`config.mk`:
```
export PLATFORM = asap7
export DESIGN_NAME = pneumatic_sequencer
export DESIGN_NICKNAME = d
export VERILOG_FILES = /design/src/rtl/pneumatic_pkg.sv /design/src/rtl/pneumatic_sync.sv /design/src/rtl/pneumatic_sequencer.sv
export SDC_FILE = /design/constraint.sdc
export NUM_CORES = 1
export LEC_CHECK = 0
export ABC_AREA = 1
export BUFFER_PORTS_ARGS = -buffer_cell BUFx2_ASAP7_75t_R
export CORE_ASPECT_RATIO = 0.8
export CORE_UTILIZATION = 56
export CORNER = BC
export CTS_CLUSTER_DIAMETER = 30
export DETAILED_ROUTE_END_ITERATION = 8
export PLACE_DENSITY_LB_ADDON = 0.1
export REMOVE_ABC_BUFFERS = 1
export SLEW_MARGIN = 20
export SYNTH_ARGS = -nofsm -noshare
export SYNTH_HDL_FRONTEND = slang
export SYNTH_SLANG_ARGS = --single-unit
```
`constraint.sdc`:
```
# times in ps, capacitances in fF
create_clock -name clk -period 270 [get_ports clk]
set_input_delay 13.5 -clock clk [delete_from_list [all_inputs] [get_ports clk]]
set_output_delay 13.5 -clock clk [all_outputs]
set_load 2 [all_outputs]
```
`src/rtl/pneumatic_pkg.sv`:
```
// pneumatic_pkg
// Shared definitions for the three-cylinder pneumatic sequencer:
//   - state_t         : 3-bit sequencer state encoding
//   - VALVES_*        : {signal1, signal2, signal3} drive pattern per state
//   - *_DEFAULT       : default timing / counter-width parameters
//   - valve_decode()  : state -> valve pattern
//   - normal_next()   : successor state on an uninterrupted sequence
package pneumatic_pkg;

    typedef enum logic [2:0] {
        ST_IDLE = 3'd0,
        ST_EXT1 = 3'd1,
        ST_EXT2 = 3'd2,
        ST_EXT3 = 3'd3,
        ST_HOLD = 3'd4,
        ST_RET3 = 3'd5,
        ST_RET2 = 3'd6,
        ST_RET1 = 3'd7
    } state_t;

    localparam logic [2:0] VALVES_IDLE = 3'b000;
    localparam logic [2:0] VALVES_EXT1 = 3'b100;
    localparam logic [2:0] VALVES_EXT2 = 3'b110;
    localparam logic [2:0] VALVES_EXT3 = 3'b111;
    localparam logic [2:0] VALVES_HOLD = 3'b111;
    localparam logic [2:0] VALVES_RET3 = 3'b110;
    localparam logic [2:0] VALVES_RET2 = 3'b100;
    localparam logic [2:0] VALVES_RET1 = 3'b000;

    localparam int STEP_CYCLES_DEFAULT = 50_000_000;
    localparam int HOLD_CYCLES_DEFAULT = 100_000_000;
    localparam int CNT_W_DEFAULT       = 27;

    function automatic logic [2:0] valve_decode(input state_t s);
        logic [2:0] v;
        case (s)
            ST_EXT1: v = VALVES_EXT1;
            ST_EXT2: v = VALVES_EXT2;
            ST_EXT3: v = VALVES_EXT3;
            ST_HOLD: v = VALVES_HOLD;
            ST_RET3: v = VALVES_RET3;
            ST_RET2: v = VALVES_RET2;
            ST_RET1: v = VALVES_RET1;
            default: v = VALVES_IDLE;
        endcase
        return v;
    endfunction

    function automatic state_t normal_next(input state_t s);
        state_t n;
        case (s)
            ST_EXT1: n = ST_EXT2;
            ST_EXT2: n = ST_EXT3;
            ST_EXT3: n = ST_HOLD;
            ST_HOLD: n = ST_RET3;
            ST_RET3: n = ST_RET2;
            ST_RET2: n = ST_RET1;
            default: n = ST_IDLE;
        endcase
        return n;
    endfunction

endpackage

```
`src/rtl/pneumatic_sync.sv`:
```
// pneumatic_sync
// Request-path conditioning: optional 2-flop synchroniser followed by a
// one-flop edge detector.
// Configuration macro: PNEU_SYNC_EN (defined -> 2-flop synchroniser on
// signalrasp; undefined -> signalrasp used directly, must be synchronous).
// Ports:
//   clk        in   system clock
//   reset      in   asynchronous active-low reset
//   signalrasp in   request level from the Pi
//   rise       out  request rising edge (combinational, one cycle)
//   fall       out  request falling edge (combinational, one cycle)
module pneumatic_sync (
    input  logic clk,
    input  logic reset,
    input  logic signalrasp,
    output logic rise,
    output logic fall
);

    logic rasp_s;
    logic rasp_q_reg;

`ifdef PNEU_SYNC_EN
    logic [1:0] sync_reg;

    // Flops reset high so a request already asserted at reset release is
    // seen as a steady level, not as a rising edge.
    always_ff @(posedge clk or negedge reset) begin
        if (!reset) begin
            sync_reg <= 2'b11;
        end else begin
            sync_reg <= {sync_reg[0], signalrasp};
        end
    end

    assign rasp_s = sync_reg[1];
`else
    assign rasp_s = signalrasp;
`endif

    always_ff @(posedge clk or negedge reset) begin
        if (!reset) begin
            rasp_q_reg <= 1'b1;
        end else begin
            rasp_q_reg <= rasp_s;
        end
    end

    assign rise = rasp_s & ~rasp_q_reg;
    assign fall = ~rasp_s & rasp_q_reg;

endmodule

```
`src/rtl/pneumatic_sequencer.sv`:
```
// pneumatic_sequencer
// Timed extend / hold / retract controller for three pneumatic valves.
// A request rising edge in IDLE runs EXT1..EXT3, HOLD, RET3..RET1; a request
// falling edge during extend/hold jumps to the matching retract step.
// Configuration macro: PNEU_SYNC_EN (see pneumatic_sync).
// Ports:
//   clk        in   system clock
//   reset      in   asynchronous active-low reset
//   signalrasp in   request level from the Pi
//   signal1..3 out  valve drives, 1 = open
//   signal4    out  {signal1, signal2, signal3}
//   busy       out  high in every state except IDLE
//   done       out  one-cycle pulse on normal completion
//   aborted    out  one-cycle pulse on completion after an abort
module pneumatic_sequencer
    import pneumatic_pkg::*;
#(
    parameter int STEP_CYCLES = STEP_CYCLES_DEFAULT,
    parameter int HOLD_CYCLES = HOLD_CYCLES_DEFAULT,
    parameter int CNT_W       = CNT_W_DEFAULT
) (
    input  logic       clk,
    input  logic       reset,
    input  logic       signalrasp,
    output logic       signal1,
    output logic       signal2,
    output logic       signal3,
    output logic [2:0] signal4,
    output logic       busy,
    output logic       done,
    output logic       aborted
);

    localparam logic [CNT_W-1:0] STEP_LOAD = CNT_W'(STEP_CYCLES - 1);
    localparam logic [CNT_W-1:0] HOLD_LOAD = CNT_W'(HOLD_CYCLES - 1);

    logic rise;
    logic fall;

    state_t           state_reg,   state_next;
    logic [CNT_W-1:0] cnt_reg,     cnt_next;
    logic             abort_reg,   abort_next;
    logic             done_reg,    done_next;
    logic             aborted_reg, aborted_next;

    logic   can_abort;
    state_t abort_target;
    state_t succ;

    pneumatic_sync u_sync (
        .clk        (clk),
        .reset      (reset),
        .signalrasp (signalrasp),
        .rise       (rise),
        .fall       (fall)
    );

    always_ff @(posedge clk or negedge reset) begin
        if (!reset) begin
            state_reg   <= ST_IDLE;
            cnt_reg     <= '0;
            abort_reg   <= 1'b0;
            done_reg    <= 1'b0;
            aborted_reg <= 1'b0;
        end else begin
            state_reg   <= state_next;
            cnt_reg     <= cnt_next;
            abort_reg   <= abort_next;
            done_reg    <= done_next;
            aborted_reg <= aborted_next;
        end
    end

    // Abort retracts only the cylinders that have been extended so far.
    always_comb begin
        can_abort    = 1'b1;
        abort_target = ST_RET3;
        case (state_reg)
            ST_EXT1: abort_target = ST_RET1;
            ST_EXT2: abort_target = ST_RET2;
            ST_EXT3,
            ST_HOLD: abort_target = ST_RET3;
            default: can_abort    = 1'b0;
        endcase
    end

    assign succ = normal_next(state_reg);

    always_comb begin
        state_next   = state_reg;
        cnt_next     = cnt_reg;
        abort_next   = abort_reg;
        done_next    = 1'b0;
        aborted_next = 1'b0;

        if (state_reg == ST_IDLE) begin
            if (rise) begin
                state_next = ST_EXT1;
                cnt_next   = STEP_LOAD;
            end
        end else if (fall && can_abort) begin
            // Checked before the dwell expiry so an abort always wins.
            state_next = abort_target;
            cnt_next   = STEP_LOAD;
            abort_next = 1'b1;
        end else if (cnt_reg == '0) begin
            state_next = succ;
            if (succ == ST_HOLD) begin
                cnt_next = HOLD_LOAD;
            end else if (succ == ST_IDLE) begin
                cnt_next = '0;
            end else begin
                cnt_next = STEP_LOAD;
            end
            if (state_reg == ST_RET1) begin
                done_next    = ~abort_reg;
                aborted_next = abort_reg;
                abort_next   = 1'b0;
            end
        end else begin
            cnt_next = cnt_reg - CNT_W'(1);
        end
    end

    assign {signal1, signal2, signal3} = valve_decode(state_reg);
    assign signal4 = valve_decode(state_reg);
    assign busy    = (state_reg != ST_IDLE);
    assign done    = done_reg;
    assign aborted = aborted_reg;

endmodule

```
# ---- Word level (Yosys, flattened, before mapping)
# Cells that the tools add are included.
dict set report totals {
  input_bits 3
  reg_bits 34
  elab_cells 61
  output_inout_bits 9
}
dict set report op_classes {
  addsub 1
  n_mux 25
  n_eq_ne 9
  n_reduce_logical 14
  bitwise 6
}
# cell count
set ops {}
lappend ops {{2-to-1 mux 27 bit} 5}
lappend ops {{logical NOT 27 bit} 1}
lappend ops {{subtractor 27 x 1 -> 27 bit (second input constant)} 1}
lappend ops {{2-to-1 mux 26 bit} 1}
lappend ops {{case mux 3 bit (6 select lines)} 1}
lappend ops {{== test 3 bit (second input constant)} 5}
lappend ops {{2-to-1 mux 1 bit} 12}
lappend ops {{2-to-1 mux 3 bit} 4}
lappend ops {{case mux 3 bit (3 select lines)} 1}
lappend ops {{== test 3 x 2 -> 1 bit (second input constant)} 2}
lappend ops {{logical NOT 3 bit} 2}
lappend ops {{nonzero test 3 bit} 2}
lappend ops {{OR reduction 2 bit} 3}
lappend ops {{NOT 1 bit} 4}
lappend ops {{case mux 2 bit (2 select lines)} 1}
lappend ops {{nonzero test 2 bit} 2}
lappend ops {{OR reduction 4 bit} 1}
lappend ops {{== test 3 x 1 -> 1 bit (second input constant)} 1}
lappend ops {{AND reduction 3 bit} 1}
lappend ops {{bitwise AND 1 bit} 2}
lappend ops {{inequality test 2 bit (second input constant)} 1}
lappend ops {{AND reduction 2 bit} 1}
lappend ops {{logical AND 1 bit} 1}

# ---- Longest topological paths before layout
# Gate-level depths: netlist (run 1).
dict set report depth {
  depth_word 8
  depth_mapped 10
  mapped_depth_nobuf 9
}

# ---- Cells and area by module
# From an unflattened synthesis (run 1), not the netlist that was laid out.
dict set report unflattened {
  hier_cells 274
  area_unflattened_um2 35.765
}
# mod cells_each n_inst seq_area_each_um2 area_per_inst_um2
set modules_own_cells {}
lappend modules_own_cells {pneumatic_sequencer 270 1 12.510 35.109}
lappend modules_own_cells {pneumatic_sync 4 1 0.379 0.656}

# ---- Least setup slack after synthesis (run 1)
# OpenSTA, ideal clock, no wires.
dict set report synth_path {
  kind {register to register}
  start {register cnt_reg[0]}
  end {register cnt_reg[16]}
  n_path_buf 1
  setup_slack_ps 41.7
  required_time_ps 254.7
  arrival_time_ps 212.9
  synth_period_minus_slack_ps 228.3
  path_stages_with_launch 10
  setup_time_ps 15.3
  cell_sequence {DFFASRHQNx1 NAND2x2 NOR2x2 NAND2x2 NOR2x2 NAND2x2 AO21x1 BUFx3 OAI21x1 OAI21x1}
}
dict set report synth_via {
  elab_chain_len 4
  elab_cells_between_ends 5
  cone_classes {add/sub: 1; mux: 3; reduce/logical: 1}
}
# item line_no
set synth_rtl {}
lappend synth_rtl {{start, declared} pneumatic_sequencer.sv:41} ;# logic [CNT_W-1:0] cnt_reg, cnt_next;
lappend synth_rtl {{start signal, assigned} pneumatic_sequencer.sv:67} ;# cnt_reg <= cnt_next;
lappend synth_rtl {{subtractor 27 x 1 -> 27 bit or logical NOT 27 bit (tied branches)} {pneumatic_sequencer.sv:121, pneumatic_sequencer.sv:106}}
lappend synth_rtl {{2-to-1 mux 27 bit *} pneumatic_sequencer.sv:106} ;# end else if (cnt_reg == '0) begin
lappend synth_rtl {{2-to-1 mux 27 bit *} pneumatic_sequencer.sv:101} ;# end else if (fall && can_abort) begin
lappend synth_rtl {{2-to-1 mux 27 bit *} pneumatic_sequencer.sv:96} ;# if (state_reg == ST_IDLE) begin
# Mark *: on every way between the ends. The rest lies on a longest branch, timed or not.
# A chain may end at the register's enable or synchronous reset.

# ---- Final worst setup path (run 1)
# Same ends and word-level chain as after synthesis.

==> metrics.md, run 1 <==
| Metric | Value |
|---|---|
| Status | complete, no violations |
| H-tree levels | 2 |
| Number of max-cap violations | 0 |
| Hold WS | 2.94 ps |
| Seq/Total Area, Yosys | 35.3% |
| Largest area contributor in the netlist | DFFASRHQNx1 |
| Count leader, synth | NAND2x1 |
| Crit path top cell by count | NAND2x1 |
| Yosys top cell area share | 35.3% |
| Area Growth Syn to Fin | 11.8% |
| Post-CTS sizing | 0 |
| Largest net degree at the start of global routing | 35 |
| Share of layout cells above drive strength 1 | 20.0% |
| Chip width | 11.0 um |
| Complex-gate fraction of the synthesized area | 18.2% |
| CP Launch Type | flip-flop |
| CTS Hold Buffers Added | 4 |
| Vias | 2401 |
| First-pass GRT wire length | 1030 um |
| Synth area leaders | DFFASRHQNx1 (35%), NAND2x1 (11%), NOR2x1 (7.4%) |
| Die Height | 9.22 um |
| ANT cells | 0 |
| Total Wirelength | 616 um |
| Num CTS Buffers | 5 |
| CP Cell Sequence | NAND2x2 -> NOR2x2 -> NAND2x1 -> NOR2x1 -> NAND2x1 -> NOR2x1 -> AND2x2 -> NAND2x1 -> OAI21x1 |
| Yosys cell types | 27 |
| Vias in the first global route | 2231 |
| Synthesized cell area | 36.5 um2 |
| Final HPWL DP | 475 um |
| Mean Syn Cell Area | 0.130 um2 |
| Routed len/inst | 1.61 um |
| XOR/XNOR Fraction of Synth Area | 4.84% |
| Placer Congestion | 0.555 |
| Most frequent cells after synthesis | NAND2x1 (45), INVx1 (38), DFFASRHQNx1 (34) |
| Post-route DRC violation count | 0 |
| Critical path type | flip-flop to flip-flop |
| Register Area | 12.9 um2 |
| Worst-path clk slew | 24 ps |
| Detail Route Antenna Nets | 0 |
| M3 wire len | 310 um |
| Buffers on Ports | 11 |
| Final net count | 332 |
| Initial core utilization | 58.0% |
| Main synth FF type | DFFASRHQNx1 |
| Post-synthesis adder-cell area fraction | 0% |
| Number of synthesized register bits | 34 |
| Via/cell ratio | 6.29 |
| Worst-margin pin slew | 112 ps |
| Die area | 102 um2 |
| Fillers | 362 |
| Placeable Area | 62.9 um2 |
| Post-CTS setup buffers | 0 |
| Hold Violations, Final | 0 |
| Fin. max-slew vios | 0 |
| Multi-input gate area | 20.8 um2 |
| Slew HR | 65.1% |
| Clock latency on the worst-skew pair | 38 ps |
| Simple-gate share of the synthesized area | 34.1% |
| Unrepaired setup endpoints after global routing | no |
| FFs w/ async S/R, synth | 100% |
| Largest family of logic cells by synthesized area | simple AND/OR/NAND/NOR gates |
| Critical Path Fanout Max | 8 |
| Crit path arrival time | 284 ps |
| Yosys warnings | 1 |
| GRT Overall Usage | 7.82% |
| Skew final | 3.24 ps |
| Starting DRT DRC Count | 25 |
| DRT Pass-1 Iters | 2 |
| M4 wire len | 42 um |
| Site Rows | 26 |
| Clk root buf | BUFx2 |
| Worst setup EP type | flip-flop |
| Sink Count | 34 |
| WP data required | 304 ps |
| Final Setup Violations | 0 |
| CTS tree | built |
| Hold crit path type | input pin to asynchronous set/reset pin |
| Max reg flops | 27 |
| GRT overflow | 0 |
| Fmax | 4000 MHz |
| Syn Inst Count | 280 |
| Clock period minus worst slack | 250 ps |
| Period utilization | 92.5% |
| Routed length on M2 | 255 um |
| Max stage delay on crit path | 59 ps |
| Overall Power | 703 uW |
| Worst vdd ir | 5.67 mV |
| I/O pin count | 12 |
| PwrDens | 17200 mW/mm2 |
| Static Leak | 0.0220 uW |
| Critical path's slowest cell | DFFASRHQNx1 |
| CTS max path bufs | 2 |
[power by group]
part	switching (uW)	internal, uW
clock	65.2	71.2
combinational	236	127
sequential	26.1	177
[critical path: cells and delay by family, from the launching register on]
kind             cells  cell delay (ps)
flip-flops           1               59
AND/OR/NAND/NOR      8              175
AO/OA/AOI/OAI        1                8
[cells by family (layout without fill, tap and decap cells)]
| logic type | after synthesis | in the layout |
|---|---|---|
| compound gates | 58 | 58 |
| xor+xnor | 11 | 11 |
| buf+inv | 49 | 66 |
| flops | 34 | 34 |
| other cells | 1 | 34 |
| simple gates | 127 | 127 |
[metal layers]
metal	GRT usage, %	share of wire [%]
M7	0	0
M6	0	0
M5	1.27	1.3
M4	2.17	6.8
M3	15.8	50
M2	18.7	41
[cell usage in the layout, fill, tap and decap left out, drive strengths merged]
| cell | Yosys | routed |
|---|---|---|
| OAI21 | 14 | 14 |
| AOI21 | 20 | 20 |
| NOR3 | 1 | 1 |
| BUF | 11 | 28 |
| XOR2 | 11 | 11 |
| OA211 | 1 | 1 |
| NAND3 | 11 | 11 |
| OR2 | 4 | 4 |
| DFFASRHQN | 34 | 34 |
| NOR2 | 35 | 35 |
| AO32 | 2 | 2 |
| OA21 | 1 | 1 |
| INV | 38 | 38 |
| AND2 | 14 | 14 |
| OR4 | 1 | 1 |
| AOI22 | 6 | 6 |
| AND4 | 2 | 2 |
| OR3 | 1 | 1 |
| TIEHI | 1 | 34 |
| AND3 | 10 | 10 |
| AO21 | 12 | 12 |
| NAND2 | 48 | 48 |
| OAI22 | 2 | 2 |
[final timing paths]
check / start / to / slack [ps] / cells past startpoint
max: cnt_reg[0] / cnt_reg[16] / 20 / 9
min: reset / cnt_reg[13] / 3 / 2
max reg2reg: cnt_reg[0] / cnt_reg[16] / 20 / 9
min reg2reg: abort_reg / abort_reg / 43 / 1
max in group asynchronous: reset / u_sync.rasp_q_reg / 222 / 2
min in group clk: signalrasp / u_sync.rasp_q_reg / 10 / 4
[stage by stage]
stage / util, % / setup WS, ps / cell area (um2) / TNS, ps / std cells
final: 64.8 / 20.2 / 40.8 / 0 / 382
after global placement: 63.0 / 28.9 / 39.6 / 0 / 370
after detailed placement: 63.0 / 24.5 / 39.6 / 0 / 370
after CTS: 64.8 / 21.3 / 40.8 / 0 / 382
after floorplan: - / -25.5 / 36.9 / -92.9 / 302
after global routing: 64.8 / 10.2 / 40.8 / 0 / 382
[layout make-up]
type,instances,area share (%)
clock buffers,8,2.07
inverters,38,4.08
multi-input cells,196,51.1
flip-flops and latches,34,31.6
well taps,52,3.72
tie cells,34,3.65
repair buffers,20,3.76
Power figures use the tool's default switching activity.
==> run 2: changes to the inputs <==
Clock period 270 ps to 260 ps, I/O delays scaled along.
==> run 2 against run 1 <==
Compared with the run above: critical path depth unchanged; clock-buffer cell count fell by 1; via count grew 2.9%; flip-flop and latch count did not move; largest power group unchanged.
==> metrics.md, run 2 (synthesis gave the netlist of run 1 again) <==
| Metric | Value |
|---|---|
| M4 wire len | 50 um (+19%) |
| Vias in the first global route | 2200 (-1.4%) |
| Site Rows | 26 (unchanged) |
| Worst-path clk slew | 26 ps (+2 ps) |
| GRT Overall Usage | 8.08% (+0.26 points) |
| Power Internal | 391 uW (+4.2%) |
| Die area | 102 um2 (unchanged) |
| Fin. max-slew vios | 0 (unchanged) |
| Via/cell ratio | 6.45 (+2.6%) |
| Hold Violations, Final | 0 (unchanged) |
| Final HPWL DP | 489 um (+3.1%) |
| Total Wirelength | 632 um (+2.6%) |
| Routed length on M2 | 273 um (+7.1%) |
| Area Growth Syn to Fin | 12.2% |
| Final instance area | 40.9 um2 (+0.43%) |
| Post-route DRC violation count | 0 (unchanged) |
| Max stage delay on crit path | 60 ps (about the same) |
| Static Leak | 0.0223 uW (+1.4%) |
| Initial core utilization | 58.0% (unchanged) |
| Clock power frac | 19.4% (about the same) |
| Fmax | 4000 MHz (about the same) |
| Worst setup EP type | flip-flop |
| Final WS setup | 10.3 ps (-9.90 ps) |
| Crit path arrival time | 285 ps (about the same) |
| Sink Count | 34 (unchanged) |
| First-pass GRT wire length | 1050 um (+2.3%) |
| Clock latency on the worst-skew pair | 39 ps (+2 ps) |
| Starting DRT DRC Count | 22 (-12%) |
| Die Height | 9.22 um (unchanged) |
| Share of layout cells above drive strength 1 | 20.5% (+0.54 points) |
| Worst-margin pin slew | 110 ps (-1.58 ps) |
| Skew final | 3.81 ps (+0.570 ps) |
| Register share of total power | 28.5% (-0.4 points) |
| Status | complete, no violations |
| CP Launch Type | flip-flop |
| GRT overflow | 0 (unchanged) |
| H-tree levels | 2 (unchanged) |
| Number of max-cap violations | 0 (unchanged) |
| Max reg flops | 27 (unchanged) |
| Sw Pwr | 348 uW (+6.3%) |
| Critical path type | flip-flop to flip-flop |
| Util after Layout | 65.1% (+0.28 points) |
| Worst vdd ir | 6.50 mV (+15%) |
| Period utilization | 96.1% (+3.5 points) |
| CTS max path bufs | 2 (unchanged) |
| Final net count | 333 (+0.30%) |
| Placeable Area | 62.9 um2 (unchanged) |
| Buffers on Ports | 11 (unchanged) |
| Num CTS Buffers | 5 (unchanged) |
| Crit path top cell by count | NAND2x1 |
| Final Setup Violations | 0 (unchanged) |
| DRT Pass-1 Iters | 3 (+1) |
| Hold WS | 1.36 ps (-1.58 ps) |
| Vias | 2470 (+2.9%) |
| Critical path's slowest cell | DFFASRHQNx1 |
| Hold crit path type | input pin to asynchronous set/reset pin |
| Largest net degree at the start of global routing | 35 (unchanged) |
| Chip width | 11.0 um (unchanged) |
| Switching part of the total | 47.1% (+0.50 points) |
| ANT cells | 0 (unchanged) |
| Final instance count without filler cells | 383 (+0.26%) |
| Commonest cells after routing, fill and taps aside | NAND2x1 (45), INVx1 (38), DFFASRHQNx1 (34), TIEHIx1 (34), NOR2x1 (31) |
| Pre-CTS setup slack | 13.8 ps (-10.7 ps) |
| I/O pin count | 12 (unchanged) |
| Routed len/inst | 1.65 um (+2.3%) |
| Clk root buf | BUFx2 |
| WP data required | 295 ps (-9 ps) |
| Unrepaired setup endpoints after global routing | no |
| CP Cell Sequence | NAND2x2 -> NOR2x2 -> NAND2x1 -> NOR2x1 -> NAND2x1 -> NOR2x1 -> AND2x2 -> NAND2x1 -> OAI21x1 |
| PwrDens | 18100 mW/mm2 (+4.7%) |
| Placed Area | 39.8 um2 (+0.37%) |
| CTS tree | built |
| Placer Congestion | 0.564 (+1.7%) |
| M3 wire len | 296 um (-4.5%) |
| Commonest non-fill, non-tap cell in the layout | NAND2x1 |
| Slew HR | 65.6% (+0.49 points) |
| Clock period minus worst slack | 250 ps (-0.0986 ps) |
| Critical Path Fanout Max | 8 (unchanged) |
| Combinational Power Share | 52.2% (+0.5 points) |
| Detail Route Antenna Nets | 0 (unchanged) |
| Dpl cells | 371 (+0.27%) |
-- run 2: worst paths after layout --
| check | startpoint | endpoint | slack [ps] | cells past startpoint |
|---|---|---|---|---|
| setup reg to reg | cnt_reg[0] | cnt_reg[16] | 10 | 9 |
| setup / recovery | cnt_reg[0] | cnt_reg[16] | 10 | 9 |
| hold / removal | reset | cnt_reg[6] | 1 | 2 |
| min in group clk | signalrasp | u_sync.rasp_q_reg | 8 | 4 |
| hold reg to reg | abort_reg | abort_reg | 43 | 1 |
| max in group asynchronous | reset | u_sync.rasp_q_reg | 212 | 2 |
-- run 2: area by class of cell --
cell class | count | area (um2)
fill | 352 | 22.0
sequential | 34 | 12.9
tap | 52 | 1.52
tie | 34 | 1.49
timing repair buffer | 21 | 1.68
clock inverter | 1 | 0.0875
inverter | 38 | 1.66
clock buffer | 7 | 0.773
multi-input combinational | 196 | 20.8
-- run 2: metal layers --
layer,part of all wire [%],track usage (%)
M7,0,0
M6,0,0
M5,1.7,1.51
M4,7.9,2.01
M3,47,14.8
M2,43,21.3
-- run 2: power by group through the flow --
stage | Sequential (uW) | Combinational, uW | Clock [uW]
3_5_place_dp | 215 | 385 | 0
3_3_place_gp | 215 | 380 | 0
6_report | 210 | 386 | 143
5_1_grt | 212 | 401 | 150
4_1_cts | 210 | 386 | 145
2_1_floorplan | 220 | 283 | 0
-- run 2: worst max-delay path, delay by kind of cell, from the launching register on --
| kind | cells | cell delay (ps) |
|---|---|---|
| AO/OA/AOI/OAI | 1 | 8 |
| flip-flops | 1 | 60 |
| AND/OR/NAND/NOR | 8 | 174 |
-- run 2: timing repair --
action	in CTS	in global routing
setup endpoints to repair	0	1
endpoints found under the hold margin	34	0
resized for setup	0	1
setup buffers	0	0
hold buffers	4	0
-- run 2: stage by stage --
stage,setup TNS (ps),total power [uW]
after floorplan,-147,504
after global placement,0,595
after detailed placement,0,600
after CTS,0,741
after global routing,0,763
final,0,739
==> run 3: changes to the inputs <==
Settings changed: SYNTH_HIERARCHICAL from default to 1, SYNTH_MINIMUM_KEEP_SIZE from default to 0.
==> run 3 against run 2 <==
Compared with the run above: clock skew grew 0.32 ps; design area shrank 1.4%; synthesized cell count shrank 2.1%; largest power group is now sequential cells; largest cell class unchanged.
==> metrics.md, run 3 <==
| Metric | Value |
|---|---|
| Commonest cells after routing, fill and taps aside | INVx1 (37), NOR2x1 (37), NAND2x1 (34), DFFASRHQNx1 (34), TIEHIx1 (34) |
| Fmax | 4050 MHz (+1.1%) |
| Chip width | 10.9 um (-0.81%) |
| Sink Count | 34 (unchanged) |
| M3 usage in global routing | 14.0% (-0.79 points) |
| Multi-input gate area | 20.2 um2 (-3.1%) |
| Num CTS Buffers | 5 (unchanged) |
| Worst vdd ir | 2.72 mV (-58%) |
| Mean Syn Cell Area | 0.131 um2 (+0.19%) |
| Synthesized cell area | 35.8 um2 (-2.0%) |
| Routed len/inst | 1.55 um (-5.8%) |
| Starting DRT DRC Count | 67 (+200%) |
| Worst-margin pin slew | 115 ps (+5.10 ps) |
| Yosys cell types | 24 (-11%) |
| CTS tree | built |
| Power Internal | 217 uW (-45%) |
| Placeable Area | 62.2 um2 (-1.2%) |
| DRT Pass-1 Iters | 3 (unchanged) |
| Crit path arrival time | 281 ps (-4 ps) |
| Final instance area | 40.4 um2 (-1.4%) |
| Unrepaired setup endpoints after global routing | no |
| PwrDens | 7310 mW/mm2 (-60%) |
| Largest net degree at the start of global routing | 35 (unchanged) |
| Final Setup Violations | 0 (unchanged) |
| Area Growth Syn to Fin | 12.8% |
| Clock period minus worst slack | 247 ps (-2.68 ps) |
| Share of layout cells above drive strength 1 | 18.5% (-2.1 points) |
| Sw Pwr | 78.2 uW (-78%) |
| Buffers on Ports | 11 (unchanged) |
| Dpl cells | 365 (-1.6%) |
| Period utilization | 95.0% (-1.0 points) |
| Site Rows | 26 (unchanged) |
| FFs w/ async S/R, synth | 100% (unchanged) |
| Die area | 100 um2 (-1.6%) |
| Final net count | 327 (-1.8%) |
| Clock latency on the worst-skew pair | 39 ps (about the same) |
| Status | complete, no violations |
| Total Wirelength | 586 um (-7.3%) |
| Placer Congestion | 0.536 (-5.0%) |
| Clk root buf | BUFx2 |
| First-pass GRT wire length | 986 um (-6.3%) |
| Final instance count without filler cells | 377 (-1.6%) |
| Worst-path clk slew | 25 ps (about the same) |
| WP data required | 294 ps (-2 ps) |
| Register share of total power | 47.7% (+19 points) |
| Setup total negative slack | 0 ps (unchanged) |
| Placed Area | 39.2 um2 (-1.4%) |
| Max reg flops | 27 (unchanged) |
| Fin. max-slew vios | 0 (unchanged) |
| Fillers | 362 (+2.8%) |
| Synth area leaders | DFFASRHQNx1 (36%), AOI21x1 (9.1%), NOR2x1 (9.1%) |
| Most frequent cells after synthesis | INVx1 (37), NOR2x1 (37), DFFASRHQNx1 (34), NAND2x1 (34), AOI21x1 (28) |
| Final HPWL DP | 447 um (-8.7%) |
| Critical path type | flip-flop to flip-flop |
| M2 Usage GRT | 19.1% (-2.2 points) |
| Yosys top cell area share | 36.0% (+0.71 points) |
| CTS max path bufs | 2 (unchanged) |
| Via/cell ratio | 6.27 (-2.8%) |
| Critical Path Fanout Max | 14 (+6) |
| GRT overflow | 0 (unchanged) |
| GRT Overall Usage | 7.55% (-0.53 points) |
| CP Launch Type | flip-flop |
| Hold crit path type | input pin to asynchronous set/reset pin |
| GR peak layer | M2 |
| I/O pin count | 12 (unchanged) |
| Initial core utilization | 57.5% (-0.44 points) |
| ANT cells | 0 (unchanged) |
| Hold Violations, Final | 0 (unchanged) |
| Combinational Power Share | 4.6% (-48 points) |
| Main synth FF type | DFFASRHQNx1 |
| M4 usage | 2.07% (+0.054 points) |
| Number of synthesized register bits | 34 (unchanged) |
| Static Leak | 0.0235 uW (+5.3%) |
| Vias in the first global route | 2165 (-1.6%) |
| Detail Route Antenna Nets | 0 (unchanged) |
| Post-route DRC violation count | 0 (unchanged) |
| Vias | 2363 (-4.3%) |
| Clock power frac | 47.7% (+28 points) |
| Syn Inst Count | 274 (-2.1%) |
| Largest area contributor in the netlist | DFFASRHQNx1 |
| Die Height | 9.15 um (-0.77%) |
| Seq/Total Area, Yosys | 36.0% (+0.71 points) |
| Number of max-cap violations | 0 (unchanged) |
| Skew final | 4.13 ps (+0.315 ps) |
| Register Area | 12.9 um2 (unchanged) |
| H-tree levels | 2 (unchanged) |
| Yosys warnings | 33 (+32) |
| Worst setup EP type | flip-flop |
| Reg2Reg Setup Slack | 13 ps (+3 ps) |
| Slew HR | 64.0% (-1.6 points) |
| Switching part of the total | 26.5% (-21 points) |
## run 3: per-stage QoR
| step | worst slack, ps | util (%) | power [uW] | hold WS [ps] |
|---|---|---|---|---|
| final | 12.9 | 64.9 | 295 | 0.144 |
| after global routing | 2.03 | 64.9 | 302 | 2.99 |
| after CTS | 12.8 | 64.9 | 296 | 3.26 |
| after detailed placement | 15.6 | 63.1 | 158 | 16.8 |
| after global placement | 17.9 | 63.1 | 158 | 16.7 |
| after floorplan | -6.75 | - | 152 | -12.8 |
## run 3: per-layer routing
| metal | share of wire, % | wire [um] |
|---|---|---|
| M2 | 43 | 254 |
| M4 | 7.3 | 43 |
| M3 | 47 | 277 |
| M5 | 1.9 | 11 |
| M6 | 0 | 0 |
| M7 | 0 | 0 |
## run 3: final cells by class
cell class | instances | area share, %
clock buffers | 8 | 2.10
inverters | 37 | 4.01
multi-input cells | 189 | 50.1
flip-flops and latches | 34 | 31.9
well taps | 52 | 3.76
tie cells | 34 | 3.68
repair buffers | 23 | 4.44
## run 3: worst max-delay path: stages (launching register included)
cell and delay [ps]:
DFFASRHQNx1 55, NAND2x2 21, NOR2x2 21, NAND2x2 23, NOR2x2 18, NAND2x2 30
NOR2x1 23, NOR2x2 34, AOI21x1 14
## run 3: what timing repair did
action                    in CTS  in global routing
hold buffers                   4                  0
hold endpoints to repair      34                  0
gates resized for setup        0                  0
setup buffers                  0                  0
## run 3: cells by family after synthesis
logic type                count (synthesis)  synth area share [%]
and+or+nand+nor                         114                  31.3
AOI/OAI and AO/OA                        66                  21.2
buffers and inverters                    49                  7.22
DFF                                      34                  36.0
xor gates and xnor gates                  9                  4.04
other                                     2                 0.245
## run 3: path summary, 6_finish.rpt
| check | from | endpoint | cells after the start |
|---|---|---|---|
| setup / recovery | cnt_reg[0] | cnt_reg[20] | 8 |
| hold / removal | reset | cnt_reg[20] | 2 |
| setup reg to reg | cnt_reg[0] | cnt_reg[20] | 8 |
| hold reg to reg | cnt_reg[24] | cnt_reg[24] | 1 |
| max in group asynchronous | reset | u_sync/rasp_q_reg | 2 |
| min in group clk | signalrasp | u_sync/rasp_q_reg | 4 |
## run 3: power by group through the flow
stage	sequential, uW	clock (uW)	combinational [uW]
finish	141	141	13.5
global route	141	147	14.4
CTS	141	142	13.4
detailed placement	145	0	12.1
global placement	145	0	12.1
floorplan	145	0	6.52
